===== config.mk =====
export PLATFORM = ihp-sg13g2
export DESIGN_NAME = aes_core_arbiter
export DESIGN_NICKNAME = d
export VERILOG_FILES = /design/src/rtl/aes_core_arbiter.sv
export SDC_FILE = /design/constraint.sdc
export NUM_CORES = 1
export LEC_CHECK = 0
export BUFFER_PORTS_ARGS = -buffer_cell sg13g2_buf_4
export CAP_MARGIN = 20
export CORE_ASPECT_RATIO = 0.5
export CORE_MARGIN = 35
export CORE_UTILIZATION = 50
export CTS_CLUSTER_DIAMETER = 150
export DETAILED_ROUTE_END_ITERATION = 8
export PLACE_DENSITY_LB_ADDON = 0.2
export SETUP_SLACK_MARGIN = 0.4
export SLEW_MARGIN = 30
export SYNTH_ARGS = -nofsm -noshare
export SYNTH_HDL_FRONTEND = slang
export SYNTH_SLANG_ARGS = --single-unit

===== constraint.sdc =====
create_clock -name Clk -period 2.55 [get_ports Clk]
set_clock_uncertainty 0.05 [all_clocks]
set_input_delay 0.51 -clock Clk [delete_from_list [all_inputs] [get_ports Clk]]
set_output_delay 0.51 -clock Clk [all_outputs]
set_load 0.005 [all_outputs]

===== src/rtl/aes_core_arbiter.sv =====
// aes_core_arbiter: round-robin sharing of one AES core among NUM_REQ requesters; define AES_ARB_TIMEOUT_EN for the RUN watchdog
module aes_core_arbiter #(
   parameter int NUM_REQ        = 4,
   parameter int ID_W           = 2,
   parameter int TIMEOUT_CYCLES = 64
) (
   input  logic                   Clk,
   input  logic                   Rst,
   input  logic [NUM_REQ-1:0]     req,
   input  logic [NUM_REQ*128-1:0] req_pt,
   input  logic [NUM_REQ-1:0]     ack,
   output logic [NUM_REQ-1:0]     gnt,
   output logic [NUM_REQ-1:0]     done,
   output logic [127:0]           ct_out,
   output logic [ID_W-1:0]        owner_id,
   output logic                   busy,
   output logic                   err,
   output logic                   core_En,
   output logic                   core_Rst,
   output logic [127:0]           core_PT,
   input  logic [127:0]           core_CT,
   input  logic                   core_Ry
);
   typedef enum logic [1:0] {IDLE, LOAD, RUN, DONE} state_t;
   state_t state, state_nxt;
   logic [ID_W-1:0] last_grant, pick;
   logic [ID_W:0] cand;
   logic [127:0] pt_arr [NUM_REQ];
   logic owner_ack, timeout;
   assign owner_ack = ack[owner_id];
   always_comb
      for (int i = 0; i < NUM_REQ; i++) pt_arr[i] = req_pt[128*i +: 128];
   // scan downward so the candidate nearest last_grant+1 is the one left standing
   always_comb begin
      pick = '0;
      cand = '0;
      for (int k = NUM_REQ; k >= 1; k--) begin
         cand = {1'b0, last_grant} + (ID_W+1)'(k);
         cand = (cand >= (ID_W+1)'(NUM_REQ)) ? cand - (ID_W+1)'(NUM_REQ) : cand;
         pick = req[cand[ID_W-1:0]] ? cand[ID_W-1:0] : pick;
      end
   end
`ifdef AES_ARB_TIMEOUT_EN
   localparam int TW = $clog2(TIMEOUT_CYCLES + 1);
   logic [TW-1:0] tcnt;
   assign timeout = (state == RUN) && !core_Ry && (tcnt == TW'(TIMEOUT_CYCLES - 1));
   always_ff @(posedge Clk) begin
      tcnt <= (Rst || state != RUN) ? '0 : tcnt + TW'(1);
      err  <= !Rst && timeout;
   end
`else
   assign timeout = 1'b0;
   assign err     = 1'b0;
`endif
   always_ff @(posedge Clk)
      state <= Rst ? IDLE : state_nxt;
   always_comb begin
      state_nxt = state;
      case (state)
         IDLE: state_nxt = |req ? LOAD : IDLE;
         LOAD: state_nxt = RUN;
         RUN:  state_nxt = timeout ? IDLE : core_Ry ? DONE : RUN;
         DONE: state_nxt = owner_ack ? IDLE : DONE;
      endcase
   end
   always_ff @(posedge Clk) begin
      if (Rst) begin
         owner_id   <= '0;
         core_PT    <= '0;
         ct_out     <= '0;
         last_grant <= ID_W'(NUM_REQ - 1);
      end else begin
         if (state == IDLE && |req) begin
            owner_id <= pick;
            core_PT  <= pt_arr[pick];
         end
         if (state == RUN && core_Ry) ct_out <= core_CT;
         if ((state == DONE && owner_ack) || timeout) last_grant <= owner_id;
      end
   end
   always_comb begin
      gnt      = (state == LOAD) ? NUM_REQ'(1) << owner_id : '0;
      done     = (state == DONE) ? NUM_REQ'(1) << owner_id : '0;
      busy     = state != IDLE;
      core_En  = state == RUN;
      core_Rst = state != RUN;
   end
endmodule


==> results of run 1 <==
==> where the power goes <==
| group | internal [uW] | switching [uW] |
|---|---|---|
| combinational | 1410 | 1260 |
| clock | 2790 | 1360 |
| sequential | 6090 | 167 |
| total | 10300 | 2780 |
==> final timing paths <==
| check | start | end | slack (ns) | depth (start not counted) |
|---|---|---|---|---|
| worst max-delay path | req[1] | core_PT[25]$_SDFFE_PP0P_ | 0.49 | 12 |
| worst max register to register | last_grant[0]$_SDFFE_PP1P_ | core_PT[25]$_SDFFE_PP0P_ | 0.58 | 11 |
| worst min register to register | core_PT[124]$_SDFFE_PP0P_ | core_PT[124]$_SDFFE_PP0P_ | 0.25 | 2 |
| worst min-delay path | core_PT[124]$_SDFFE_PP0P_ | core_PT[124]$_SDFFE_PP0P_ | 0.25 | 2 |
==> metal layers <==
metal / GRT usage / part of all wire
Metal2: 0.472 / 0.56
Metal3: 0.223 / 0.36
Metal4: 0.0219 / 0.082
Metal5: 0.00264 / 0.0044
==> cell usage after synthesis, drive strengths merged, types with 3 or more instances <==
cell type / instances / share of area
a22oi: 74 / 0.031
a21oi: 205 / 0.071
nand2b: 116 / 0.040
mux2: 146 / 0.10
nor2b: 4 / 0.0017
and2: 4 / 0.0014
dfrbpq: 262 / 0.49
or2: 3 / 0.0010
inv: 3 / 0.00062
a221oi: 56 / 0.031
buf: 148 / 0.075
nand2: 333 / 0.092
nor2: 18 / 0.0051
o21ai: 167 / 0.058
==> state kept, by name, indices dropped and copies added (netlist names) <==
register,count
owner_id,2
core_PT,128
state,2
ct_out,128
last_grant,2
==> logic make-up after synthesis <==
family	after synthesis	synth area share
AO/OA/AOI/OAI	502	0.190
AND/OR/NAND/NOR	483	0.143
flip-flops	262	0.489
buffers and inverters	151	0.0754
multiplexers	147	0.102
other	2	0.000553
==> worst max-delay path: cells and delay by family <==
kind | cells | cell delay, ns
simple gates | 2 | 0.22
compound gates | 3 | 0.35
mux | 1 | 0.23
buf+inv | 6 | 0.82
==> stage by stage <==
stage | hold slack (ns) | cells | utilization | total power [uW]
after floorplan | 0.231 | 1808 | - | 7450
after global placement | 0.238 | 2807 | 0.803 | 8830
after detailed placement | 0.241 | 2808 | 0.803 | 8900
after CTS | 0.249 | 2858 | 0.846 | 13000
after global routing | 0.263 | 2858 | 0.846 | 13400
final | 0.249 | 2858 | 0.846 | 13100
==> area by class of cell <==
cell class,count,area (sq um),share of cell area
Inverter,3,16.3,0.000375
Timing Repair Buffer,1148,15100,0.347
Tie cell,263,1910,0.0438
Multi-Input combinational cell,1132,11400,0.263
Clock inverter,1,7.26,0.000167
Clock buffer,49,2220,0.0510
Sequential cell,262,12800,0.295
==> results.sh, run 1 <==
export IMPL_clock_latency_ns=0.26
export IMPL_first_pass_iters=5
export IMPL_cpPeakStageDelay_ns=0.23
export IMPL_ios=921
export IMPL_hold_viol=0
export IMPL_dp_slack_ns=0.255
export IMPL_drc=0
export IMPL_routed_via_density=6.19
export IMPL_dr_wl_metal3_um=45500
export IMPL_netlist_instances=1547
export IMPL_gr_total_overflow=0
export IMPL_diodes=0
export IMPL_layout_nets=3503
export IMPL_fillers=1807
export IMPL_rsz0062_at_grt="false"
export IMPL_report_final_slew_viol_count=0
export IMPL_critPathKind="input port to register"
export IMPL_cts_hold_fix_buffers=0
export IMPL_taps=0
export IMPL_cts_setup_buffers=0
export IMPL_ir_drop_mv=9.47
export IMPL_cts_num_sinks=262
export IMPL_layout_common_cells="buf_4 (922), nand2_1 (333), dfrbpq_1 (262), tiehi (262), buf_1 (211)"
export IMPL_cts_resized_gates=0
export IMPL_portBuffers=919
export IMPL_dpl_hpwl_um=110000
export IMPL_synth_cell_types=27
export IMPL_dpl_cell_area_sq_mm=0.0413
export IMPL_core_sq_mm=0.0514
export IMPL_final_cell_area_sq_mm=0.0435
export IMPL_cts_path_max_buffers=3
export IMPL_max_cap_viol_count=0
export IMPL_drive_above_1_share=0.346
export IMPL_yosysSeqAreaShare=0.489
export IMPL_grt_use_total=0.173
export IMPL_die_area_sq_mm=0.0915
export IMPL_cp_arrival_ns=2.15
export IMPL_start_util=0.511
export IMPL_grt_pass1_vias=17200
export IMPL_gp_congestion=0.635
export IMPL_tritoncts="built"
export IMPL_min_period_ns=2.06
export IMPL_dieHeight_um=232
export IMPL_fin_ws_ns=0.488
export IMPL_netlist_area_sq_mm=0.0263
export IMPL_setup_tns_ns=0
export IMPL_fp_dieW_um=394
export IMPL_final_common_cell="buf_4"
export IMPL_path_cells="buf_4 > nor2b_2 > or3_1 > a22oi_1 > buf_8 > buf_8 > buf_1 > buf_1 > buf_1 > mux2_1 > a22oi_1 > a21oi_1"
export IMPL_ys_ff_latch=262
export IMPL_postRouteAntennaNets=0
export IMPL_syn_to_final_growth_pct=65.7
export IMPL_synth_warnings=1
export IMPL_synth_area_per_cell_sq_um=17.0
export IMPL_power_density_mw_per_mm2=300
export IMPL_htreeDepth=3
export IMPL_dr_total_vias=17700
export IMPL_grt_max_degree=9
export IMPL_cts_inserted_buffers=42
export IMPL_drv_fanout=0
export IMPL_drt_metal2_wl_um=70800
export IMPL_wl_metal4_um=10500
export IMPL_cp_start_kind="input port"
export IMPL_root_buffer="buf_16"
export IMPL_relSlewSlack=0.894
export IMPL_routed_wl_um=127000
export IMPL_drt_initial_drc_count=1417
export IMPL_cpMostUsedCell="buf_1"
export IMPL_hold_class="register to register"
export IMPL_end_kind="register"
export IMPL_timing_fmax_ghz=0.485
export IMPL_final_setup_viol_count=0
export IMPL_rows=42
export IMPL_antenna_found_initial=0
export IMPL_clkTransAtPathRegs_ns=0.02
export IMPL_synth_flop_cell="dfrbpq_1"
export IMPL_avgRoutedWirePerCell_um=44.6
export IMPL_outcome="finished clean"
export IMPL_critPathRequiredTime_ns=2.64
export IMPL_period_share=0.809
export IMPL_slowest_stage="buf_1"
export IMPL_cp_max_fo=8
export IMPL_p_leak_uw=0.954
export IMPL_grt_pass1_wl_um=168000
export IMPL_tightestPinTransition_ns=0.265
Note: power is estimated with default switching activity, not from simulation.
==> run 2, diff against run 1 <==
--- a/config.mk
+++ b/config.mk
@@ -9,7 +9,7 @@
 export CAP_MARGIN = 20
 export CORE_ASPECT_RATIO = 0.5
 export CORE_MARGIN = 35
-export CORE_UTILIZATION = 50
+export CORE_UTILIZATION = 42
 export CTS_CLUSTER_DIAMETER = 150
 export DETAILED_ROUTE_END_ITERATION = 8
 export PLACE_DENSITY_LB_ADDON = 0.2
==> constraint.sdc (replaced) <==
create_clock -name Clk -period 1.7 [get_ports Clk]
set_clock_uncertainty 0.05 [all_clocks]
set_input_delay 0.34 -clock Clk [delete_from_list [all_inputs] [get_ports Clk]]
set_output_delay 0.34 -clock Clk [all_outputs]
set_load 0.005 [all_outputs]
==> run 2 against run 1 <==
Cell count rose by 2.4%. Combinational power rose by 87%. Worst setup slack got worse by 0.27 ns. Clock-buffer cell count did not move. Clock power rose by 51%. Sequential share of layout area fell by 2.3 points. Global-route usage fell by 2.6 points. Critical path depth fell by 1. Register-to-register slack got worse by 0.36 ns. Highest routed layer unchanged. Largest power group unchanged. Total power rose by 58%. Routed wire length fell by 2.4%.
==> results.sh, run 2 (same netlist as run 1, synthesis figures left out) <==
export IMPL_outcome="finished clean"
export IMPL_critPathRequiredTime_ns=1.79
export IMPL_syn_to_final_growth_pct=80.2
export IMPL_reg2regPathDepth=11
export IMPL_core_sq_mm=0.0614
export IMPL_cp_start_kind="register"
export IMPL_cts_inserted_buffers=42
export IMPL_report_final_slew_viol_count=0
export IMPL_dr_total_vias=17000
export IMPL_clkTransAtPathRegs_ns=0.02
export IMPL_relSlewSlack=0.908
export IMPL_layout_common_cells="buf_4 (933), nand2_1 (318), tiehi (262)"
export IMPL_taps=0
export IMPL_routed_via_density=5.82
export IMPL_p_switching_uw=4330
export IMPL_hold_viol=0
export IMPL_r2r_end="core_PT[123]$_SDFFE_PP0P_"
export IMPL_reg_top3="core_PT: 128 flops, ct_out: 128 flops"
export IMPL_min_period_ns=1.48
export IMPL_grt_max_degree=9
export IMPL_pwr_share_seq=0.455
export IMPL_hold_start="core_CT[105]"
export IMPL_clkPwrFrac=0.303
export IMPL_cts_hold_fix_buffers=0
export IMPL_gr_total_overflow=0
export IMPL_setup_tns_ns=0
export IMPL_die_area_sq_mm=0.105
export IMPL_max_cap_viol_count=0
export IMPL_portBuffers=919
export IMPL_comb_power_share=0.242
export IMPL_cpPeakStageDelay_ns=0.20
export IMPL_reg2reg_from="last_grant[0]$_SDFFE_PP1P_"
export IMPL_critPathKind="register to register"
export IMPL_crit_buf_inv=5
export IMPL_htreeDepth=3
export IMPL_drv_fanout=0
export IMPL_postRouteAntennaNets=0
export IMPL_gp_congestion=0.642
export IMPL_min_path_cells=3
export IMPL_cp_arrival_ns=1.57
export IMPL_drive_above_1_share=0.406
export IMPL_drt_metal2_wl_um=74100
export IMPL_start_util=0.428
export IMPL_final_cells=2926
export IMPL_dpl_hpwl_um=108000
export IMPL_period_share=0.869
export IMPL_grt_pass1_wl_um=163000
export IMPL_tightestPinTransition_ns=0.230
export IMPL_reg2reg_slack_ns=0.22
export IMPL_clock_latency_ns=0.28
export IMPL_hold_end="ct_out[105]$_SDFFE_PP0P_"
export IMPL_swShare=0.210
export IMPL_postLayoutCoreUtil=0.771
export IMPL_slowest_stage="dfrbpq_2"
export IMPL_tritoncts="built"
export IMPL_layout_nets=3571
export IMPL_p_leak_uw=1.42
export IMPL_antenna_found_initial=0
export IMPL_first_pass_iters=7
export IMPL_power_density_mw_per_mm2=436
export IMPL_dr_wl_metal3_um=43100
export IMPL_final_setup_viol_count=0
export IMPL_internal_power_uw=16300
export IMPL_end_kind="register"
export IMPL_avgRoutedWirePerCell_um=42.5
export IMPL_cp_max_fo=8
export IMPL_dieHeight_um=247
export IMPL_path_cells="nand2b_1 > nand3_1 > a22oi_1 > buf_2 > buf_8 > buf_2 > buf_16 > buf_8 > mux2_1 > a22oi_1 > a21oi_1"
export IMPL_dp_cells=2834
export IMPL_routed_wl_um=124000
export IMPL_drt_initial_drc_count=1373
export IMPL_timing_fmax_ghz=0.677
export IMPL_cpLargestDelayFamily="buffers and inverters"
export IMPL_rows=46
export IMPL_fp_dieW_um=424
export IMPL_final_common_cell="buf_4"
export IMPL_cts_num_sinks=262
export IMPL_hold_class="input port to register"
export IMPL_root_buffer="buf_16"
export IMPL_grt_pass1_vias=16700
export IMPL_ios=921
export IMPL_rsz0062_at_grt="true"
export IMPL_ir_drop_mv=15.6
export IMPL_drc=0
export IMPL_grt_use_total=0.147
export IMPL_diodes=0
export IMPL_final_cell_area_sq_mm=0.0473
export IMPL_wl_metal4_um=7020
export IMPL_dpl_cell_area_sq_mm=0.0424
export IMPL_cts_path_max_buffers=3
==> run 2: changes by cell type in the layout (fill, tap and decap cells not counted), sizes merged <==
cell and delta:
buf +68
==> run 2: power by group through the flow <==
stage	Sequential [uW]	Clock, uW	Combinational, uW
global route	9420	6530	5280
finish	9390	6260	5000
CTS	9380	6300	4750
global placement	9420	0	4090
detailed placement	9440	0	4140
floorplan	9370	0	1820
==> run 2: area by class of cell <==
type,instances,area [sq um]
Timing Repair Buffer,1216,18800
Fill cell,2477,14100
Sequential cell,262,12800
Multi-Input combinational cell,1132,11600
Clock buffer,49,2220
Tie cell,263,1910
Inverter,3,18.1
Clock inverter,1,7.26
==> run 2: what timing repair did <==
action | in CTS | in global routing
setup endpoints to repair | 224 | 173
resized for setup | 186 | 65
cloned | 0 | 0
pin swaps | 72 | 76
setup buffers | 23 | 19
endpoints found under the hold margin | 0 | 0
==> run 2: how the worst max path moves through the flow <==
stage	start	end	slack (ns)	cells after the start
2_1_floorplan	req[3]	core_PT[120]$_SDFFE_PP0P_	0.32	9
3_3_place_gp	req[3]	core_PT[100]$_SDFFE_PP0P_	-0.03	11
3_5_place_dp	req[3]	core_PT[115]$_SDFFE_PP0P_	-0.09	10
4_1_cts	last_grant[0]$_SDFFE_PP1P_	core_PT[75]$_SDFFE_PP0P_	0.26	9
5_1_grt	last_grant[1]$_SDFFE_PP1P_	core_PT[35]$_SDFFE_PP0P_	0.17	11
6_report	last_grant[0]$_SDFFE_PP1P_	core_PT[123]$_SDFFE_PP0P_	0.22	11
==> run 2: worst min-delay path, cell delays in order <==
cell	delay, ns
buf_4	0.06
nand2_1	0.03
a21oi_1	0.04
==> run 2: metal layers <==
| metal | part of all wire | GRT usage | vias up |
|---|---|---|---|
| Metal4 | 0.056 | 0.00767 | 6 |
| Metal5 | 0.00056 | 0 | - |
| Metal3 | 0.35 | 0.187 | 699 |
| Metal1 | - | - | 8149 |
| Metal2 | 0.60 | 0.416 | 8176 |
==> run 2: through the flow <==
stage | power [uW] | worst slack [ns] | hold slack [ns]
finish | 20600 | 0.222 | 0.181
global route | 21200 | 0.175 | 0.113
global placement | 13500 | -0.0284 | 0.235
floorplan | 11200 | 0.316 | 0.231
CTS | 20400 | 0.258 | 0.118
detailed placement | 13600 | -0.0941 | 0.241
==> run 3, diff against run 2 <==
==> constraint.sdc (replaced) <==
create_clock -name Clk -period 1.7 [get_ports Clk]
set_clock_uncertainty 0.05 [all_clocks]
set_input_delay 0.255 -clock Clk [delete_from_list [all_inputs] [get_ports Clk]]
set_output_delay 0.255 -clock Clk [all_outputs]
set_load 0.005 [all_outputs]
==> run 3 against run 2 <==
Via count is 0.60% higher. Sequential power barely moved. Routed wire length grew 1.3%. Cell count fell by 0.31%. Worst hold slack worse by 0.086 ns. Total power fell by 1.1%. Highest routed layer unchanged. Largest cell class unchanged.
==> results.sh, run 3 (same netlist as run 1, synthesis figures left out) <==
export IMPL_routed_wl_um=126000
export IMPL_p_leak_uw=1.44
export IMPL_layout_nets=3562
export IMPL_ir_drop_mv=9.58
export IMPL_portBuffers=919
export IMPL_relSlewSlack=0.910
export IMPL_dr_total_vias=17100
export IMPL_slowest_stage="dfrbpq_2"
export IMPL_ios=921
export IMPL_reg2regPathDepth=10
export IMPL_cp_start_kind="register"
export IMPL_die_area_sq_mm=0.105
export IMPL_power_uw=20400
export IMPL_period_share=0.894
export IMPL_cts_num_sinks=262
export IMPL_taps=0
export IMPL_setup_tns_ns=0
export IMPL_dpl_hpwl_um=109000
export IMPL_grt_use_total=0.149
export IMPL_critPathKind="register to register"
export IMPL_clkTransAtPathRegs_ns=0.03
export IMPL_cp_arrival_ns=1.61
export IMPL_grt_pass1_vias=17100
export IMPL_rsz0062_at_grt="true"
export IMPL_timing_fmax_ghz=0.658
export IMPL_reg_top3="core_PT: 128 flops, ct_out: 128 flops"
export IMPL_min_path_cells=2
export IMPL_drc=0
export IMPL_cpLargestDelayFamily="buffers and inverters"
export IMPL_htreeDepth=3
export IMPL_start_util=0.428
export IMPL_hold_class="input port to register"
export IMPL_first_pass_iters=5
export IMPL_cp_max_fo=8
export IMPL_gr_total_overflow=0
export IMPL_outcome="finished clean"
export IMPL_cpPeakStageDelay_ns=0.20
export IMPL_tightestPinTransition_ns=0.226
export IMPL_cts_inserted_buffers=42
export IMPL_dieHeight_um=247
export IMPL_core_sq_mm=0.0614
export IMPL_hold_viol=0
export IMPL_avgRoutedWirePerCell_um=43.2
export IMPL_gp_congestion=0.629
export IMPL_crit_buf_inv=4
export IMPL_final_common_cell="buf_4"
export IMPL_whs_ns=0.0955
export IMPL_tritoncts="built"
export IMPL_clock_latency_ns=0.27
export IMPL_path_cells="nand2b_1 > nand3_1 > a22oi_1 > buf_2 > buf_8 > buf_16 > buf_8 > mux2_1 > a22oi_1 > a21oi_2"
export IMPL_drive_above_1_share=0.401
export IMPL_layout_common_cells="buf_4 (937), nand2_1 (326), tiehi (262)"
export IMPL_rows=46
export IMPL_max_cap_viol_count=0
export IMPL_routed_via_density=5.87
export IMPL_dp_slack_ns=-0.117
export IMPL_antenna_found_initial=0
export IMPL_power_density_mw_per_mm2=439
export IMPL_end_kind="register"
export IMPL_grt_pass1_wl_um=166000
export IMPL_syn_to_final_growth_pct=77.2
export IMPL_diodes=0
export IMPL_final_setup_viol_count=0
export IMPL_drv_fanout=0
export IMPL_cts_path_max_buffers=3
export IMPL_min_period_ns=1.52
export IMPL_report_final_slew_viol_count=0
export IMPL_critPathRequiredTime_ns=1.79
export IMPL_postRouteAntennaNets=0
export IMPL_fp_dieW_um=424
export IMPL_root_buffer="buf_16"
export IMPL_drt_initial_drc_count=1589
export IMPL_path_depth=10
export IMPL_fin_ws_ns=0.181
export IMPL_grt_max_degree=9
run 3: where the power goes:
group	switching, uW	total, uW	internal (uW)
Clock	2050	6240	4190
Combinational	2010	4790	2770
Sequential	261	9390	9130
run 3: routing by layer:
metal	wire length [um]	GRT usage	vias to the layer above
Metal1	-	-	8126
Metal2	75100	0.421	8305
Metal3	43800	0.191	699
Metal4	7090	0.00736	2
Metal5	12	0	-
run 3: cell type report:
class | instances | area (sq um)
Sequential cell | 262 | 12800
Timing Repair Buffer | 1207 | 18000
Multi-Input combinational cell | 1132 | 11500
Inverter | 3 | 16.3
Fill cell | 2597 | 14900
Tie cell | 263 | 1910
Clock inverter | 1 | 7.26
Clock buffer | 49 | 2220
run 3: repair_timing:
| item | in CTS | in global routing |
|---|---|---|
| setup buffers | 27 | 6 |
| gates resized for setup | 208 | 74 |
| cloned | 0 | 0 |
| pin swaps | 75 | 48 |
| endpoints found under the setup margin | 220 | 227 |
| hold buffers | 0 | 0 |
run 3: through the flow:
step | instances | util | area (sq um)
after floorplan | 1808 | - | 28200
after global placement | 2828 | 0.683 | 41900
after detailed placement | 2834 | 0.683 | 42000
after CTS | 2911 | 0.749 | 46000
after global routing | 2917 | 0.758 | 46500
final | 2917 | 0.758 | 46500
run 3: worst reg2reg max path: cells and delay by family, from the launching register on:
family	cells	stage delay, ns
buffers and inverters	4	0.43
AOI/OAI and AO/OA	3	0.34
DFF	1	0.20
and+or+nand+nor	2	0.19
muxes	1	0.19
run 3: worst paths after layout:
path                                                  from                  endpoint  slack (ns)
worst max-delay path            last_grant[0]$_SDFFE_PP1P_  core_PT[80]$_SDFFE_PP0P_        0.18
worst min-delay path                                   Rst   ct_out[46]$_SDFFE_PP0P_         0.1
worst max register to register  last_grant[0]$_SDFFE_PP1P_  core_PT[80]$_SDFFE_PP0P_        0.18
worst min register to register     ct_out[41]$_SDFFE_PP0P_   ct_out[41]$_SDFFE_PP0P_        0.25
